File: config.mk
export PLATFORM = ihp-sg13g2
export DESIGN_NAME = seq_multiplier
export DESIGN_NICKNAME = d
export VERILOG_FILES = /design/src/rtl/mult_pkg.sv /design/src/rtl/seq_multiplier.sv
export SDC_FILE = /design/constraint.sdc
export NUM_CORES = 1
export LEC_CHECK = 0
export BUFFER_PORTS_ARGS = -buffer_cell sg13g2_buf_2
export CAP_MARGIN = 20
export CORE_AREA = 25 25 326 239
export DETAILED_ROUTE_END_ITERATION = 8
export DIE_AREA = 0 0 351 264
export PLACE_DENSITY = 0.95
export SKIP_CTS_REPAIR_TIMING = 1
export SLEW_MARGIN = 20
export SYNTH_ARGS = -nofsm -noshare
export SYNTH_HDL_FRONTEND = slang
export SYNTH_SLANG_ARGS = --single-unit
File: constraint.sdc
create_clock -name clk -period 17.55 [get_ports clk]
set_clock_uncertainty 0.2 [all_clocks]
set_input_delay 3.51 -clock clk [delete_from_list [all_inputs] [get_ports clk]]
set_output_delay 3.51 -clock clk [all_outputs]
set_load 0.02 [all_outputs]
File: src/rtl/mult_pkg.sv
// ============================================================================
// Package     : mult_pkg
// Description : Shared types for the Execute-stage iterative multiplier.
//               mult_mode_t  - operation select driven by Decode/Execute
//               mult_state_t - multiplier control sequence
// Revision    : 1.0 - initial release
// ============================================================================
`default_nettype none

package mult_pkg;

   typedef enum logic [1:0] {
      MULT_MUL   = 2'b00,   // low half of the product
      MULT_SMULH = 2'b01,   // high half, signed operands
      MULT_UMULH = 2'b10,   // high half, unsigned operands
      MULT_RSVD  = 2'b11    // reserved encoding, behaves as MUL
   } mult_mode_t;

   typedef enum logic [1:0] {
      IDLE = 2'b00,
      RUN  = 2'b01,
      FIX  = 2'b10,
      DONE = 2'b11
   } mult_state_t;

   // True when the operation returns the upper half of the product.
   function automatic logic mode_is_high(input mult_mode_t m);
      return (m == MULT_SMULH) || (m == MULT_UMULH);
   endfunction

endpackage

`default_nettype wire

File: src/rtl/seq_multiplier.sv
// ============================================================================
// Module      : seq_multiplier
// Description : Radix-2 shift-add multiplier answering the Execute-stage
//               mult_start / stall / multiplier_done handshake. Fixed latency:
//               WIDTH iterations, one sign-fix cycle, one done cycle.
// Ports       : clk             - Execute clock, rising edge
//               reset           - asynchronous, active-high
//               mult_start      - request, sampled only while idle
//               mult_mode       - 00 MUL, 01 SMULH, 10 UMULH, 11 as MUL
//               multiplicand    - Rn operand, latched on accept
//               multiplier      - Rm operand, latched on accept
//               stall           - high while a request is pending/in flight
//               multiplier_done - one-cycle pulse, result valid that cycle
//               result          - registered product half
// Revision    : 1.0 - initial release
// ============================================================================
`default_nettype none

module seq_multiplier
   import mult_pkg::*;
#(
   parameter int WIDTH = 64
) (
   input  logic             clk,
   input  logic             reset,
   input  logic             mult_start,
   input  logic [1:0]       mult_mode,
   input  logic [WIDTH-1:0] multiplicand,
   input  logic [WIDTH-1:0] multiplier,
   output logic             stall,
   output logic             multiplier_done,
   output logic [WIDTH-1:0] result
);

   localparam int CNT_W = $clog2(WIDTH) + 1;

   mult_state_t            state_q,  state_d;
   mult_mode_t             mode_q,   mode_d;
   logic                   sign_q,   sign_d;
   logic [WIDTH-1:0]       mcand_q,  mcand_d;
   logic [2*WIDTH:0]       acc_q,    acc_d;     // {carry, acc_hi, acc_lo}
   logic [CNT_W-1:0]       cnt_q,    cnt_d;
   logic [WIDTH-1:0]       result_q, result_d;

   logic [WIDTH-1:0]       w_a_abs;
   logic [WIDTH-1:0]       w_b_abs;
   logic [WIDTH:0]         w_sum;
   logic [2*WIDTH-1:0]     w_prod;
   mult_mode_t             w_mode_in;

   assign w_mode_in = mult_mode_t'(mult_mode);

   // Magnitudes for the signed-high path; the most negative value maps to
   // 2^(WIDTH-1), which is exactly its magnitude when read as unsigned.
   assign w_a_abs = multiplicand[WIDTH-1] ? (~multiplicand + WIDTH'(1)) : multiplicand;
   assign w_b_abs = multiplier[WIDTH-1]   ? (~multiplier   + WIDTH'(1)) : multiplier;

   // The carry bit is always clear after a shift, so {carry, acc_hi} is a
   // safe WIDTH+1-bit addend.
   assign w_sum  = acc_q[2*WIDTH:WIDTH] + (acc_q[0] ? {1'b0, mcand_q} : '0);

   assign w_prod = sign_q ? (~acc_q[2*WIDTH-1:0] + (2*WIDTH)'(1)) : acc_q[2*WIDTH-1:0];

   always_ff @(posedge clk or posedge reset) begin
      if (reset) begin
         state_q  <= IDLE;
         mode_q   <= MULT_MUL;
         sign_q   <= 1'b0;
         mcand_q  <= '0;
         acc_q    <= '0;
         cnt_q    <= '0;
         result_q <= '0;
      end else begin
         state_q  <= state_d;
         mode_q   <= mode_d;
         sign_q   <= sign_d;
         mcand_q  <= mcand_d;
         acc_q    <= acc_d;
         cnt_q    <= cnt_d;
         result_q <= result_d;
      end
   end

   always_comb begin
      state_d         = state_q;
      mode_d          = mode_q;
      sign_d          = sign_q;
      mcand_d         = mcand_q;
      acc_d           = acc_q;
      cnt_d           = cnt_q;
      result_d        = result_q;
      stall           = 1'b0;
      multiplier_done = 1'b0;

      case (state_q)
         IDLE: begin
            // Combinational so Fetch holds in the very cycle of the request.
            // Reset forces IDLE asynchronously; gate here so stall drops too.
            stall = mult_start & ~reset;
            if (mult_start) begin
               mode_d  = w_mode_in;
               cnt_d   = '0;
               if (w_mode_in == MULT_SMULH) begin
                  mcand_d = w_a_abs;
                  acc_d   = {1'b0, {WIDTH{1'b0}}, w_b_abs};
                  sign_d  = multiplicand[WIDTH-1] ^ multiplier[WIDTH-1];
               end else begin
                  mcand_d = multiplicand;
                  acc_d   = {1'b0, {WIDTH{1'b0}}, multiplier};
                  sign_d  = 1'b0;
               end
               state_d = RUN;
            end
         end

         RUN: begin
            stall = 1'b1;
            // Add-then-shift: the adder result moves down one bit and its
            // LSB enters the top of the low half.
            acc_d = {1'b0, w_sum, acc_q[WIDTH-1:1]};
            cnt_d = cnt_q + CNT_W'(1);
            if (cnt_q == CNT_W'(WIDTH - 1)) begin
               state_d = FIX;
            end
         end

         FIX: begin
            stall    = 1'b1;
            result_d = mode_is_high(mode_q) ? w_prod[2*WIDTH-1:WIDTH] : w_prod[WIDTH-1:0];
            state_d  = DONE;
         end

         DONE: begin
            multiplier_done = 1'b1;
            state_d         = IDLE;
         end

         default: begin
            state_d = IDLE;
         end
      endcase
   end

   assign result = result_q;

endmodule

`default_nettype wire

File: ihp-sg13g2_excerpts/config.mk
# Excerpt of ihp-sg13g2/config.mk
# A value set with ?= is a default, which the design's own settings replace.
export DONT_USE_CELLS += \
sg13g2_lgcp_1 \
sg13g2_sighold \
sg13g2_slgcp_1 \
sg13g2_dfrbp_2
export CORE_MARGIN ?= 17.5
export PLACE_DENSITY ?= 0.65
export MIN_ROUTING_LAYER    ?= Metal2
export MAX_ROUTING_LAYER    ?= Metal5
File: ihp-sg13g2_excerpts/tech.lef
# Excerpt of ihp-sg13g2/lef/sg13g2_tech.lef
LAYER Metal1
  TYPE ROUTING ;
  DIRECTION HORIZONTAL ;
  PITCH 0.42 ;
  WIDTH 0.16 ;
END Metal1
LAYER Metal2
  TYPE ROUTING ;
  DIRECTION VERTICAL ;
  PITCH 0.48 ;
  WIDTH 0.20 ;
END Metal2
LAYER Metal3
  TYPE ROUTING ;
  DIRECTION HORIZONTAL ;
  PITCH 0.42 ;
  WIDTH 0.20 ;
END Metal3
LAYER Metal4
  TYPE ROUTING ;
  DIRECTION VERTICAL ;
  PITCH 0.48 ;
  WIDTH 0.20 ;
END Metal4
LAYER Metal5
  TYPE ROUTING ;
  DIRECTION HORIZONTAL ;
  PITCH 0.42 ;
  WIDTH 0.20 ;
END Metal5
# Excerpt of ihp-sg13g2/lef/sg13g2_stdcell.lef
SITE CoreSite
  CLASS CORE ;
  SIZE 0.48 BY 3.78 ;
END CoreSite
File: ihp-sg13g2_excerpts/setRC.tcl
# Excerpt of ihp-sg13g2/setRC.tcl
# Resistance in kohm and capacitance in pF, per um of wire. Final timing uses extracted values instead.
set_layer_rc -layer Metal2 -resistance 2.53519E-03 -capacitance 1.69121E-04
set_layer_rc -layer Metal3 -resistance 1.54329E-03 -capacitance 1.82832E-04
set_layer_rc -layer Metal4 -resistance 6.31424E-04 -capacitance 1.66454E-04
set_layer_rc -layer Metal5 -resistance 6.84051E-04 -capacitance 8.57431E-05
set_wire_rc -signal -resistance 2.07259E-03 -capacitance 1.73072E-04
set_wire_rc -clock -resistance 2.48603E-03 -capacitance 1.44812E-04
File: ihp-sg13g2_excerpts/cells.lib
/* Parts of the Liberty data used for synthesis and timing (excerpt, values as in the source). It
   holds, for a selection of cell families, the type with the most total area after synthesis of run
   1. It also covers part of the worst setup path after synthesis of run 1. Delay tables are given
   for some arcs of that path, cut to the rows and columns near its slews and loads. Everything else
   is left out. */
/* ihp-sg13g2/lib/sg13g2_stdcell_typ_1p20V_25C.lib */
library (sg13g2_stdcell_typ_1p20V_25C) {
  delay_model : table_lookup;
  capacitive_load_unit (1,pf);
  leakage_power_unit : "1pW";
  time_unit : "1ns";
  voltage_unit : "1V";
  input_threshold_pct_fall : 50;
  input_threshold_pct_rise : 50;
  nom_temperature : 25;
  nom_voltage : 1.2;
  output_threshold_pct_fall : 50;
  output_threshold_pct_rise : 50;
  slew_lower_threshold_pct_fall : 20;
  slew_lower_threshold_pct_rise : 20;
  slew_upper_threshold_pct_fall : 80;
  slew_upper_threshold_pct_rise : 80;
  operating_conditions (sg13g2_stdcell_typ_1p20V_25C) {
    process : 1;
    temperature : 25;
    voltage : 1.2;
  }
  lu_table_template (TIMING_DELAY_7x7ds1) {
    variable_1 : input_net_transition;
    variable_2 : total_output_net_capacitance;
  }
  cell (sg13g2_a21oi_1) {
    area : 9.072;
    pin (Y) {
      direction : "output";
      function : "!((A1*A2)+B1)";
      timing () {
        related_pin : "A2";
        timing_sense : negative_unate;
        timing_type : combinational;
        cell_rise (TIMING_DELAY_7x7ds1) {
          index_1 ("0.3294, 0.6408");
          index_2 ("0.001, 0.0234");
          values ( \
            "0.12236, 0.296557", \
            "0.149599, 0.375366" \
          );
        }
      }
    }
    pin (A1) {
      direction : "input";
      capacitance : 0.00301392;
    }
    pin (A2) {
      direction : "input";
      capacitance : 0.00304949;
    }
    pin (B1) {
      direction : "input";
      capacitance : 0.00287829;
    }
  }
  cell (sg13g2_buf_1) {
    area : 7.2576;
    cell_leakage_power : 110.317;
    pin (X) {
      direction : "output";
      function : "A";
    }
    pin (A) {
      direction : "input";
      capacitance : 0.00226339;
    }
  }
  cell (sg13g2_dfrbpq_1) {
    area : 48.9888;
    cell_leakage_power : 510.516;
    pin (Q) {
      direction : "output";
      function : "IQ";
    }
    pin (CLK) {
      direction : "input";
      capacitance : 0.00276968;
    }
    pin (D) {
      direction : "input";
      capacitance : 0.00141962;
    }
    pin (RESET_B) {
      direction : "input";
      capacitance : 0.00508666;
    }
    ff (IQ,IQN) {
      clear : "RESET_B'";
      clocked_on : "CLK";
      next_state : "D";
    }
  }
  cell (sg13g2_inv_1) {
    area : 5.4432;
    pin (Y) {
      direction : "output";
      function : "!(A)";
      timing () {
        related_pin : "A";
        timing_sense : negative_unate;
        timing_type : combinational;
        cell_rise (TIMING_DELAY_7x7ds1) {
          index_1 ("0.0186, 0.0966");
          index_2 ("0.18, 0.3");
          values ( \
            "0.518173, 0.849492", \
            "0.563548, 0.894211" \
          );
        }
      }
    }
    pin (A) {
      direction : "input";
      capacitance : 0.00286745;
    }
  }
  cell (sg13g2_nand2_1) {
    area : 7.2576;
    cell_leakage_power : 81.2456;
    pin (Y) {
      direction : "output";
      function : "!(A*B)";
      timing () {
        related_pin : "B";
        timing_sense : negative_unate;
        timing_type : combinational;
        cell_fall (TIMING_DELAY_7x7ds1) {
          index_1 ("1.263, 2.5074");
          index_2 ("0.001, 0.0234");
          values ( \
            "0.151386, 0.445147", \
            "0.202186, 0.606791" \
          );
        }
      }
    }
    pin (A) {
      direction : "input";
      capacitance : 0.00288593;
    }
    pin (B) {
      direction : "input";
      capacitance : 0.00297812;
    }
  }
  cell (sg13g2_o21ai_1) {
    area : 9.072;
    cell_leakage_power : 126.64;
    pin (Y) {
      direction : "output";
      function : "!((A1+A2)*B1)";
    }
    pin (A1) {
      direction : "input";
      capacitance : 0.00337155;
    }
    pin (A2) {
      direction : "input";
      capacitance : 0.0033406;
    }
    pin (B1) {
      direction : "input";
      capacitance : 0.00320963;
    }
  }
  cell (sg13g2_xnor2_1) {
    area : 14.5152;
    cell_leakage_power : 194.767;
    pin (Y) {
      direction : "output";
      function : "!(A^B)";
    }
    pin (A) {
      direction : "input";
      capacitance : 0.00562179;
    }
    pin (B) {
      direction : "input";
      capacitance : 0.00508831;
    }
  }
}
[Word level (Yosys, flattened, before mapping)]
Index checks and enable logic that the tools add are counted.
W data, S select, Z words.
Word-level totals
  output and inout bits: 66
  logic and storage cells: 51
  input bits: 133
  bits in registers: 269
Operators by class
  bitwise logic cells: 6
  $add $sub $neg: 5
  mux-type cells: 17
  eq/ne operators: 9
  reductions and logical operators: 7
Operators with widths (number)
  $mux W64: 6
  $pmux W129 S2: 1
  $mux W129: 1
  $add A128 B1 Y128 const B: 1
  $add A64 B1 Y64 const B: 2
  $mux W128: 1
  $not A128 Y128: 1
  $not A64 Y64: 2
  $add A65 B64 Y65: 1
  $pmux W7 S2: 1
  $pmux W2 S4: 1
  $add A7 B1 Y7 const B: 1
  $eq A7 B6 Y1 const B: 1
  $mux W7: 1
  $eq A2 B1 Y1 const B: 3
  $eq A2 B2 Y1 const B: 3
  $reduce_and A2 Y1: 3
  $mux W2: 2
  $ne A2 B2 Y1 const B: 2
  $logic_not A2 Y1: 1
  $mux W1: 2
  $pmux W1 S2: 1
  $reduce_bool A2 Y1: 1
  $reduce_or A2 Y1: 1
  other kinds (4): 4

[Depth between registers and ports, before layout]
Gate-level depths: netlist of run 1.
  depth in word-level cells: 6
  depth in mapped cells: 20
  gate-level depth less buffers: 13

[Least setup slack after synthesis of run 1]
OpenSTA, ideal clock, no wires.
  path type: input -> output
  start: in reset
  end: out stall
  path slack: 5.858 ns
  data arrival time: 7.982 ns
  stages: 3
  path buffers: 0
  required time: 13.840 ns
  cell sequence: inv_1 -> nand2_1 -> a21oi_1
Between the ends
  cells in the longest elaborated chain, start to end: 3
RTL lines
  from (decl): RTL line seq_multiplier.sv:25  | input logic reset,
  $not A1 Y1: RTL line seq_multiplier.sv:99  | stall = mult_start & ~reset;
  $and A1 B1 Y1: RTL line seq_multiplier.sv:99
  $pmux W1 S2: RTL line seq_multiplier.sv:95  | case (state_q)
  to (decl): RTL line seq_multiplier.sv:30  | output logic stall,
Every way passes these cells.

[Final worst setup path of run 1]
Same ends and word-level chain as after synthesis.

[Use of the excerpt's cells after synthesis of run 1]
Instances and area
  dfrbpq_1: number 268, area of all instances 13129.0 um^2
  o21ai_1: number 429, area of all instances 3891.9 um^2
  xnor2_1: number 225, area of all instances 3265.9 um^2
  buf_1: number 405, area of all instances 2939.3 um^2
  nand2_1: number 372, area of all instances 2699.8 um^2
  a21oi_1: number 154, area of all instances 1397.1 um^2
  inv_1: number 143, area of all instances 778.4 um^2
  types not in the excerpt (25): number 1214, area of all instances 12845.4 um^2
  total: number 3210, area of all instances 40946.8 um^2

[Slew, load and delay along the worst setup path after synthesis of run 1]
OpenSTA, ideal clock, no wires.
Launch
  path type: input -> output
  arrival at the input port: 3.5100 ns
Arc by arc
  inv_1: timing arc A -> Y, edges fall -> rise, slew at the input 0.0000 ns, fanout 269, output load 1.3690 pF, cell delay 3.7917 ns, output arrival 7.3017 ns
  nand2_1: timing arc B -> Y, edges rise -> fall, slew at the input 5.5068 ns, fanout 1, output load 0.0030 pF, cell delay 0.3847 ns, output arrival 7.6864 ns
  a21oi_1: timing arc A2 -> Y, edges fall -> rise, slew at the input 0.4411 ns, fanout 1, output load 0.0200 pF, cell delay 0.2956 ns, output arrival 7.9820 ns
End of the path
  data arrival time: 7.9820 ns
  required time: 13.8400 ns
  path slack: 5.8580 ns

==> results by group, run 1 <==
GRT
  – Global router's overall resource usage: 14.1%
  – Sum of overflow across all layers after global routing: 0
  – Antenna violations before repair: 0
  – Vias in the first global route: 22700
  – First-pass GRT wire length: 158000 microns
  – Maximum number of pins on one net before global-route repair: 9

Power
  – Logic gate share of total power: 4.8%
  – Switching portion of total power: 16.6%
  – Standby leakage power: 1540 nW
  – Worst voltage drop across the vdd grid: 771 uV
  – Switch Pwr: 0.251 mW
  – Total power density per cell area: 34.4 nW/um^2
  – Proportion of power drawn by the clock network: 40.3%
  – Sequential Power Share: 55.0%
  – Internal power: 1.26 mW

Clocking
  – Maximum clock insertion buffer count: 3
  – Clock tree from TritonCTS: done
  – Post-CTS clock slew at the launch and capture registers of the worst setup and hold paths: 0.03 ns
  – Count of H-tree levels built during CTS: 3
  – Root Driver: sg13g2_buf_16
  – Clock insertion delay at the later pin of the skew report: 0.27 ns
  – CTS buffer count: 43
  – Number of clock sinks: 268

Final layout
  – Most common cell after layout, fill and taps aside: sg13g2_o21ai_1
  – Fraction of layout instances using a drive strength above 1: 7.69%
  – Net total in the final layout: 3459
  – Diodes inserted: 0
  – Post-layout instance count excluding filler cells: 3331
  – Area growth syn-to-layout: 7.41%
  – Final instance area: 44000 sq um
  – Most used cells in the layout excluding fill and tap cells: sg13g2_o21ai_1, sg13g2_nand2_1, sg13g2_buf_1, sg13g2_dfrbpq_1, sg13g2_xnor2_1

Synth
  – Warnings, synthesis: 1
  – Yosys top cell area share: 32.1%
  – Netlist area before placement: 41000 sq um
  – Dominant combinational cell family by area after synthesis: simple AND/OR/NAND/NOR gates
  – Fraction of synthesized cell area in xor and xnor cells: 13.0%
  – Count of unique library cells instantiated by Yosys: 32
  – Sequential fraction of the synthesis area: 32.1%
  – Compound-gate portion of the synthesized area: 20.1%
  – Synthesized netlist net count: 3343
  – Proportion of synthesized area in mux cells: 0.753%
  – Ys flop type: sg13g2_dfrbpq_1
  – Library cell occupying the most area in the post-synthesis netlist: sg13g2_dfrbpq_1
  – Number of flip-flops and latches in the synthesized netlist: 268
  – Simple-gate portion of the synthesized area: 24.5%
  – Cell count after synthesis: 3210
  – Largest cells by area after synthesis: sg13g2_dfrbpq_1, sg13g2_o21ai_1, sg13g2_xnor2_1
  – Average size of a mapped cell: 12.8 sq um

Drt
  – Drt first pass iters: 5
  – Wire length on Metal2: 48700 microns
  – Per-cell routed wire length: 31.2 microns
  – Total via count after detailed routing: 24600
  – Avg Vias per Cell: 7.39
  – DRT antenna net count: 0
  – Final routed DRC violation total: 0
  – Amount of wire on Metal3 after detailed routing: 41700 microns
  – Wire length on Metal4: 12700 microns
  – Aggregate routed wire length: 104000 microns
  – Iter 0 DRT Violations: 2670

Hold path
  – Class of the tightest hold or removal check: reg2reg

Placement
  – Final GP Congestion: 0.599
  – Number of instances in the placed design: 3281
  – Area post-placement: 41800 sq um
  – Port bufs: 198
  – Hpwl dp: 81300 microns

Floorplanning
  – Row Count: 56
  – I/O pin total: 199
  – Well tap count: 0
  – Core region area: 63600 sq um
  – Total Die Area: 92700 sq um
  – Die H: 264 microns
  – Initial Utilization: 64.4%
  – Die Width: 351 microns

Setup path
  – Buffers plus inverters on the worst setup path: 3
  – Crit path launch type: primary input
  – Critical-path maximum fanout: 5
  – Kind of end point of the critical path: primary output
  – Dominant cell type by count on the critical path: sg13g2_buf_2
  – Worst endpoint required time: 13.84 ns
  – Top cell family by delay on the critical path: buffers and inverters
  – Kind of critical path: in2out
  – Crit path cell chain: buf_2, inv_1, nand2_1, a21oi_1, buf_2
  – Max stage delay cell, worst path: sg13g2_inv_1
  – Data arrival time of the worst path: 3.98 ns
  – Critical path's largest stage delay: 0.13 ns

STA
  – Total Negative Setup Slacks: 0 ns
  – Unrepaired setup endpoints after global routing: false
  – Total setup violations reported at the end of the flow: 0
  – Post-layout min period: 7.69 ns
  – Number of endpoints with negative hold slack in the final report: 0
  – Max frequency: 130 MHz
  – Tightest slew margin relative to the limit: 70.8%
  – Max-fanout violation count: 0
  – Worst-margin pin slew: 0.732 ns
  – Number of max-slew violations in the final report: 0
  – Period Utilization, post-route: 43.8%

Flow run
  – Number of max-cap violations: 0

Outcome
  – Status: completed
==> state kept, by name, summed over array words and instances, names as in the netlist <==
register  cells
acc_q       128
mcand_q      64
result       64
cnt_q         7
mode_q        2
state_q       2
sign_q        1
==> routing by layer <==
metal | vias to the layer above | share of wire [%] | global-route usage [%]
Metal2 | 11300 | 47 | 35.8
Metal1 | 11200 | - | -
Metal3 | 2047 | 40 | 20.2
Metal5 | - | 0.69 | 0.144
Metal4 | 69 | 12 | 1.94
==> per-stage QoR <==
stage                     hold WS, ns  power, mW  util, %  worst slack, ns
after global placement         0.0723      0.903     65.6             9.84
after floorplan                0.0815      0.892        -             5.86
final                          0.0826       1.51     69.2             9.86
after CTS                      0.0847       1.51     69.2             9.84
after global routing            0.101       1.54     69.2             9.81
after detailed placement       0.0773      0.908     65.6             9.85
==> cells in the mapped netlist, drive strengths merged (46+ instances only) <==
master  instances
o21ai         429
buf           426
nand2         372
dfrbpq        268
xnor2         225
nor2          223
a22oi         158
a21oi         154
inv           143
xor2          141
nor3          107
nand3          87
or2            62
and2           48
nand2b         48
nor4           48
a21o           46
==> power groups by stage <==
stage / Clock, mW / Combinational [mW] / Sequential, mW
floorplan: 0 / 0.0477 / 0.844
global placement: 0 / 0.0658 / 0.838
detailed placement: 0 / 0.0696 / 0.838
CTS: 0.606 / 0.0707 / 0.832
global route: 0.628 / 0.0777 / 0.832
finish: 0.610 / 0.0722 / 0.832
==> worst min-delay path: cells and delay by family (launching register included) <==
kind / cells / cell delay (ns)
flops: 1 / 0.17
compound gates: 1 / 0.04
simple gates: 1 / 0.03
==> logic make-up after synthesis <==
family	Yosys count
multiplexers	17
buffers and inverters	569
AND/OR/NAND/NOR	1160
XOR/XNOR	366
AO/OA/AOI/OAI	830
flip-flops	268
==> final timing paths <==
| check | to | cells past startpoint | start | slack [ns] |
|---|---|---|---|---|
| max in group asynchronous | result[24] | 8 | reset | 12.07 |
| setup / recovery | stall | 5 | reset | 9.86 |
| hold / removal | mcand_q[22] | 2 | mcand_q[22] | 0.08 |
| min in group asynchronous | acc_q[55] | 3 | reset | 3.62 |
| setup reg to reg | acc_q[126] | 22 | acc_q[0] | 13.04 |
| hold reg to reg | mcand_q[22] | 2 | mcand_q[22] | 0.08 |
==> area by class of cell <==
type	count	area, sq um
fillers	2852	19600
inverters	143	778
clock buffers	49	2220
multi-input cells	2373	23900
flip-flops and latches	268	13100
clock inverters	1	10.9
repair buffers	497	3970
Power figures use the tool's default switching activity.
==> run 2: changes to the inputs <==
--- a/config.mk
+++ b/config.mk
@@ -5,12 +5,13 @@
 export SDC_FILE = /design/constraint.sdc
 export NUM_CORES = 1
 export LEC_CHECK = 0
+export ABC_AREA = 1
 export BUFFER_PORTS_ARGS = -buffer_cell sg13g2_buf_2
 export CAP_MARGIN = 20
-export CORE_AREA = 25 25 326 239
+export CORE_AREA = 25 25 334 245
 export DETAILED_ROUTE_END_ITERATION = 8
-export DIE_AREA = 0 0 351 264
-export PLACE_DENSITY = 0.95
+export DIE_AREA = 0 0 359 270
+export PLACE_DENSITY = 0.9
 export SKIP_CTS_REPAIR_TIMING = 1
 export SLEW_MARGIN = 20
 export SYNTH_ARGS = -nofsm -noshare
==> constraint.sdc (replaced) <==
create_clock -name clk -period 6.7 [get_ports clk]
set_clock_uncertainty 0.2 [all_clocks]
set_input_delay 1.34 -clock clk [delete_from_list [all_inputs] [get_ports clk]]
set_output_delay 1.34 -clock clk [all_outputs]
set_load 0.02 [all_outputs]
==> results by group, run 2 <==
GRT
  – Maximum number of pins on one net before global-route repair: 9 (unchanged)
  – Global-route track usage on Metal2: 29.1% (was 35.8%)
  – Peak-usage layer in the global routing report: Metal2 (unchanged)
  – Global router's overall resource usage: 11.6% (was 14.1%)
  – Sum of overflow across all layers after global routing: 0 (unchanged)
  – Antenna violations before repair: 0 (unchanged)
  – Metal3 layer usage reported by global route: 18.0% (was 20.2%)
  – First-pass GRT wire length: 138000 microns (was 158000 microns)
  – Vias in the first global route: 20900 (was 22700)
  – Metal4 usage: 0.559% (was 1.94%)

Final layout
  – Final instance area: 41100 sq um (was 44000 sq um)
  – Most common cell after layout, fill and taps aside: sg13g2_inv_1 (was sg13g2_o21ai_1)
  – Area growth syn-to-layout: 10.9% (was 7.41%)
  – Fraction of layout instances using a drive strength above 1: 8.83% (was 7.69%)
  – Most used cells in the layout excluding fill and tap cells: sg13g2_inv_1, sg13g2_o21ai_1, sg13g2_nor2_1, sg13g2_a21oi_1, sg13g2_nand2_1 (was sg13g2_o21ai_1, sg13g2_nand2_1, sg13g2_buf_1, sg13g2_dfrbpq_1, sg13g2_xnor2_1)
  – Net total in the final layout: 3513 (was 3459)
  – Largest reg by FF count: acc_q (unchanged)
  – Diodes inserted: 0 (unchanged)
  – Number of flip-flops in the largest register: 128 (unchanged)

Placement
  – Hpwl dp: 71500 microns (was 81300 microns)
  – Area post-placement: 38900 sq um (was 41800 sq um)
  – Port bufs: 198 (unchanged)
  – Final GP Congestion: 0.548 (was 0.599)

Synth
  – Netlist area before placement: 37100 sq um (was 41000 sq um)
  – Yosys top cell area share: 35.4% (was 32.1%)
  – Count of unique library cells instantiated by Yosys: 35 (was 32)
  – Largest cells by area after synthesis: sg13g2_dfrbpq_1, sg13g2_o21ai_1, sg13g2_a21oi_1 (was sg13g2_dfrbpq_1, sg13g2_o21ai_1, sg13g2_xnor2_1)
  – Warnings, synthesis: 1 (unchanged)
  – Synth top cells by count: sg13g2_inv_1, sg13g2_o21ai_1, sg13g2_nor2_1, sg13g2_a21oi_1, sg13g2_nand2_1 (was sg13g2_o21ai_1, sg13g2_buf_1, sg13g2_nand2_1, sg13g2_dfrbpq_1, sg13g2_xnor2_1)
  – Synthesized netlist net count: 3257 (was 3343)
  – Number of flip-flops and latches in the synthesized netlist: 268 (unchanged)
  – Top-count cell post-synth: sg13g2_inv_1 (was sg13g2_o21ai_1)
  – Cell count after synthesis: 3124 (was 3210)
  – Ys flop type: sg13g2_dfrbpq_1 (unchanged)
  – Average size of a mapped cell: 11.9 sq um (was 12.8 sq um)
  – Library cell occupying the most area in the post-synthesis netlist: sg13g2_dfrbpq_1 (unchanged)
  – Sequential fraction of the synthesis area: 35.4% (was 32.1%)

Setup path
  – Launch point of the worst reg-to-reg path: acc_q[0] (unchanged)
  – Worst Setup SP: multiplicand[1] (was reset)
  – Kind of end point of the critical path: flip-flop (was primary output)
  – Data arrival time of the worst path: 5.86 ns (was 3.98 ns)
  – Worst endpoint required time: 6.64 ns (was 13.84 ns)
  – Critical-path maximum fanout: 4 (was 5)
  – Critical path's largest stage delay: 0.22 ns (was 0.13 ns)
  – Kind of critical path: in2reg (was in2out)
  – Setup slack of the worst register-to-register path: 1.02 ns (was 13.04 ns)
  – Max stage delay cell, worst path: sg13g2_nand3_1 (was sg13g2_inv_1)
  – Buffers plus inverters on the worst setup path: 1 (was 3)
  – Top cell family by delay on the critical path: simple AND/OR/NAND/NOR gates (was buffers and inverters)
  – Crit path launch type: primary input (unchanged)

Drt
  – Aggregate routed wire length: 88900 microns (was 104000 microns)
  – Total via count after detailed routing: 22100 (was 24600)
  – Drt first pass iters: 5 (unchanged)
  – DRT antenna net count: 0 (unchanged)
  – Final routed DRC violation total: 0 (unchanged)
  – Iter 0 DRT Violations: 1623 (was 2670)
  – Avg Vias per Cell: 6.53 (was 7.39)
  – Per-cell routed wire length: 26.3 microns (was 31.2 microns)

Clocking
  – Number of clock sinks: 268 (unchanged)
  – Count of H-tree levels built during CTS: 3 (unchanged)
  – Clock tree from TritonCTS: done (unchanged)
  – CTS buffer count: 43 (unchanged)
  – Root Driver: sg13g2_buf_16 (unchanged)
  – Clock insertion delay at the later pin of the skew report: 0.27 ns (about the same)
  – Maximum clock insertion buffer count: 3 (unchanged)
  – Post-CTS clock slew at the launch and capture registers of the worst setup and hold paths: 0.02 ns (was 0.03 ns)

Floorplanning
  – Well tap count: 0 (unchanged)
  – I/O pin total: 199 (unchanged)
  – Core region area: 66400 sq um (was 63600 sq um)
  – Die Width: 359 microns (was 351 microns)
  – Row Count: 57 (was 56)
  – Die H: 270 microns (was 264 microns)
  – Initial Utilization: 55.9% (was 64.4%)
  – Total Die Area: 96900 sq um (was 92700 sq um)

Flow run
  – Number of max-cap violations: 0 (unchanged)

STA
  – Unrepaired setup endpoints after global routing: false (unchanged)
  – Number of endpoints with negative hold slack in the final report: 0 (unchanged)
  – Tightest slew margin relative to the limit: 83.1% (was 70.8%)
  – Max-fanout violation count: 0 (unchanged)
  – Total Negative Setup Slacks: 0 ns (unchanged)
  – Number of max-slew violations in the final report: 0 (unchanged)
  – Post-layout min period: 5.92 ns
  – Total setup violations reported at the end of the flow: 0 (unchanged)
  – Worst-margin pin slew: 0.423 ns (was 0.732 ns)
  – Period Utilization, post-route: 88.4%
  – Max frequency: 169 MHz

Power
  – Worst voltage drop across the vdd grid: 7210 uV (was 771 uV)
  – Total power density per cell area: 235 nW/um^2 (was 34.4 nW/um^2)
  – Standby leakage power: 1810 nW (was 1540 nW)

Hold path
  – Class of the tightest hold or removal check: reg2reg (unchanged)
  – Min-delay src: cnt_q[5] (was mcand_q[22])

Outcome
  – Status: completed (unchanged)
==> run 2: cell count changes after synthesis, moves of 32 or more <==
cell / delta
sg13g2_a21oi_1: +249
sg13g2_a221oi_1: -39
sg13g2_a22oi_1: -113
sg13g2_and2_1: -32
sg13g2_buf_1: -202
sg13g2_inv_1: +295
sg13g2_nand2_1: -74
sg13g2_nor2_1: +195
sg13g2_or2_1: -60
sg13g2_xnor2_1: -127
sg13g2_xor2_1: -106
==> run 2: worst paths after layout <==
| kind | to | cells past startpoint |
|---|---|---|
| max reg2reg | result[40] | 37 |
| min | cnt_q[5] | 2 |
| max | mcand_q[57] | 40 |
| min in group asynchronous | result[22] | 2 |
| min reg2reg | cnt_q[5] | 2 |
| max in group asynchronous | mcand_q[11] | 8 |
==> run 2: per-stage QoR <==
step                      cells  util [%]  hold slack (ns)  total power [mW]  worst slack, ns
after floorplan            3124         -           0.0641              6.72            0.427
after global routing       3385      62.0            0.102              10.3           0.0879
after global placement     3335      58.6           0.0738              7.80            0.808
final                      3385      62.0           0.0892              9.68            0.778
after detailed placement   3335      58.6           0.0776              7.93            0.617
after CTS                  3385      62.0           0.0849              9.58            0.917
==> run 2: kinds of logic (layout without fill, tap and decap cells) <==
group | Yosys count | in the layout | share of synthesized area, %
XOR/XNOR | 133 | 133 | 5.21
buffers and inverters | 655 | 916 | 10.9
AO/OA/AOI/OAI | 905 | 905 | 22.6
flip-flops | 268 | 268 | 35.4
AND/OR/NAND/NOR | 1162 | 1162 | 25.9
multiplexers | 1 | 1 | 0.0489
==> run 2: report_power, final <==
part / internal [mW] / switching (mW)
clock: 1.06 / 0.522
combinational: 1.43 / 2.95
sequential: 3.28 / 0.428
total: 5.78 / 3.90
==> run 2: cell type report <==
cell class	count	area [sq um]
fillers	3542	25300
multi-input cells	2201	19900
flip-flops and latches	268	13100
repair buffers	424	3440
inverters	442	2410
clock buffers	49	2220
clock inverters	1	10.9
==> run 2: worst reg2reg max path, delay by kind of cell, from the launching register on <==
family | cells | stage delay [ns]
DFF | 1 | 0.22
AOI/OAI and AO/OA | 2 | 0.54
and+or+nand+nor | 35 | 4.61
==> run 2: per-layer routing <==
metal / wire length (microns) / share of wire, % / vias up
Metal4: 6650 / 7.5 / 26
Metal2: 44500 / 50 / 10100
Metal1: - / - / 10900
Metal3: 37600 / 42 / 1061
Metal5: 190 / 0.21 / -
==> run 3: changes to the inputs <==
--- a/config.mk
+++ b/config.mk
@@ -11,7 +11,7 @@
 export CORE_AREA = 25 25 334 245
 export DETAILED_ROUTE_END_ITERATION = 8
 export DIE_AREA = 0 0 359 270
-export PLACE_DENSITY = 0.9
+export PLACE_DENSITY = 0.79
 export SKIP_CTS_REPAIR_TIMING = 1
 export SLEW_MARGIN = 20
 export SYNTH_ARGS = -nofsm -noshare
==> results by group, run 3 (synthesis results as in run 2) <==
Setup path
  – Launch point of the worst reg-to-reg path: acc_q[0] (unchanged)
  – Top cell family by delay on the critical path: simple AND/OR/NAND/NOR gates (unchanged)
  – Crit path launch type: primary input (unchanged)
  – Critical-path maximum fanout: 4 (unchanged)
  – Kind of critical path: in2reg (unchanged)
  – Cell count of the worst reg-to-reg path: 37 (unchanged)
  – Worst endpoint required time: 6.64 ns (about the same)
  – Kind of end point of the critical path: flip-flop (unchanged)
  – Buffers plus inverters on the worst setup path: 1 (unchanged)
  – Data arrival time of the worst path: 5.83 ns (was 5.86 ns)
  – Critical path's largest stage delay: 0.21 ns (was 0.22 ns)
  – Setup slack of the worst register-to-register path: 0.92 ns (was 1.02 ns)
  – Max stage delay cell, worst path: sg13g2_nor3_1 (was sg13g2_nand3_1)
  – Worst reg2reg endpoint: result[40] (unchanged)

STA
  – Tightest slew margin relative to the limit: 80.9% (was 83.1%)
  – Max-fanout violation count: 0 (unchanged)
  – Total setup violations reported at the end of the flow: 0 (unchanged)
  – Post-layout min period: 5.89 ns (was 5.92 ns)
  – Unrepaired setup endpoints after global routing: false (unchanged)
  – Period Utilization, post-route: 87.8% (was 88.4%)
  – Max frequency: 170 MHz (was 169 MHz)
  – Total Negative Setup Slacks: 0 ns (unchanged)
  – Number of max-slew violations in the final report: 0 (unchanged)
  – Post-Route Hold Slack: 0.0896 ns (was 0.0892 ns)
  – Number of endpoints with negative hold slack in the final report: 0 (unchanged)
  – Worst-margin pin slew: 0.480 ns (was 0.423 ns)
  – Final worst slack: 0.815 ns (was 0.778 ns)

Clocking
  – Maximum clock insertion buffer count: 3 (unchanged)
  – Count of H-tree levels built during CTS: 3 (unchanged)
  – Clock tree from TritonCTS: done (unchanged)
  – Root Driver: sg13g2_buf_16 (unchanged)
  – Post-CTS clock slew at the launch and capture registers of the worst setup and hold paths: 0.03 ns (was 0.02 ns)
  – Number of clock sinks: 268 (unchanged)
  – CTS buffer count: 43 (unchanged)
  – Clock insertion delay at the later pin of the skew report: 0.27 ns (about the same)

Drt
  – DRT antenna net count: 0 (unchanged)
  – Final routed DRC violation total: 0 (unchanged)
  – Total via count after detailed routing: 22200 (was 22100)
  – Avg Vias per Cell: 6.56 (was 6.53)
  – Drt first pass iters: 5 (unchanged)
  – Per-cell routed wire length: 27.2 microns (was 26.3 microns)
  – Iter 0 DRT Violations: 1542 (was 1623)
  – Aggregate routed wire length: 91900 microns (was 88900 microns)

GRT
  – Sum of overflow across all layers after global routing: 0 (unchanged)
  – Maximum number of pins on one net before global-route repair: 9 (unchanged)
  – Antenna violations before repair: 0 (unchanged)
  – First-pass GRT wire length: 142000 microns (was 138000 microns)
  – Vias in the first global route: 21100 (was 20900)
  – Peak-usage layer in the global routing report: Metal2 (unchanged)
  – Metal3 layer usage reported by global route: 19.1% (was 18.0%)
  – Global-route track usage on Metal2: 29.8% (was 29.1%)
  – Global router's overall resource usage: 12.1% (was 11.6%)
  – Metal4 usage: 0.449% (was 0.559%)

Hold path
  – Class of the tightest hold or removal check: reg2reg (unchanged)
  – Depth of the worst hold-timing path: 2 (unchanged)
  – Min-delay src: result[28] (was cnt_q[5])
  – Hold Path Sink: result[28] (was cnt_q[5])

Floorplanning
  – I/O pin total: 199 (unchanged)
  – Row Count: 57 (unchanged)
  – Initial Utilization: 55.9% (unchanged)
  – Die H: 270 microns (unchanged)
  – Total Die Area: 96900 sq um (unchanged)
  – Core region area: 66400 sq um (unchanged)
  – Die Width: 359 microns (unchanged)
  – Well tap count: 0 (unchanged)

Outcome
  – Status: completed (unchanged)

Placement
  – Worst-case setup slack after placement: 0.654 ns (was 0.617 ns)
  – Port bufs: 198 (unchanged)
  – Hpwl dp: 75200 microns (was 71500 microns)
  – Number of instances in the placed design: 3335 (unchanged)
  – Final GP Congestion: 0.574 (was 0.548)

Final layout
  – Number of flip-flops in the largest register: 128 (unchanged)
  – Most used cells in the layout excluding fill and tap cells: sg13g2_inv_1, sg13g2_o21ai_1, sg13g2_nor2_1, sg13g2_a21oi_1, sg13g2_nand2_1 (unchanged)
  – Most common cell after layout, fill and taps aside: sg13g2_inv_1 (unchanged)
  – Diodes inserted: 0 (unchanged)
  – Largest reg by FF count: acc_q (unchanged)
  – Post-layout instance count excluding filler cells: 3385 (unchanged)
  – Fraction of layout instances using a drive strength above 1: 8.83% (unchanged)
  – Area growth syn-to-layout: 10.9% (unchanged)
  – Net total in the final layout: 3513 (unchanged)

Power
  – Worst voltage drop across the vdd grid: 8300 uV (was 7210 uV)
  – Total power density per cell area: 236 nW/um^2 (was 235 nW/um^2)
  – Post-layout total power: 9.71 mW (was 9.68 mW)
  – Standby leakage power: 1780 nW (was 1810 nW)

Flow run
  – Number of max-cap violations: 0 (unchanged)
## run 3: final cells by class
| type | instances | area, sq um |
|---|---|---|
| clock buffer | 49 | 2220 |
| clock inverter | 1 | 10.9 |
| fill | 3669 | 25300 |
| inverter | 442 | 2410 |
| multi-input combinational | 2201 | 19900 |
| sequential | 268 | 13100 |
| timing repair buffer | 424 | 3440 |
## run 3: worst max-delay path by stage
stage                               start           to  slack, ns  cells past startpoint
after floorplan                     reset     acc_q[0]       0.43                      1
after detailed placement  multiplicand[1]  mcand_q[57]       0.65                     40
after global routing      multiplicand[1]  mcand_q[57]       0.20                     40
after CTS                 multiplicand[1]  mcand_q[57]       0.96                     40
final                     multiplicand[1]  mcand_q[57]       0.81                     40
after global placement    multiplicand[1]  mcand_q[57]       0.79                     40
## run 3: metal layers
layer,wire length (microns),vias up
Metal1,-,10900
Metal2,45100,10200
Metal3,39900,1086
Metal4,6720,31
Metal5,149,-
## run 3: metrics by stage
step	utilization, %	area (sq um)
floorplan	-	37100
global placement	58.6	38900
detailed placement	58.6	38900
CTS	62.0	41100
global route	62.0	41100
finish	62.0	41100
## run 3: report_power, final
part | total [mW] | internal [mW] | switching, mW
Sequential | 3.73 | 3.28 | 0.445
Combinational | 4.39 | 1.43 | 2.96
Clock | 1.59 | 1.06 | 0.524
## run 3: tightest hold or removal path, stage by stage, from the launching register on
cell	delay, ns
sg13g2_dfrbpq_1	0.18
sg13g2_nand2_1	0.04
sg13g2_o21ai_1	0.04
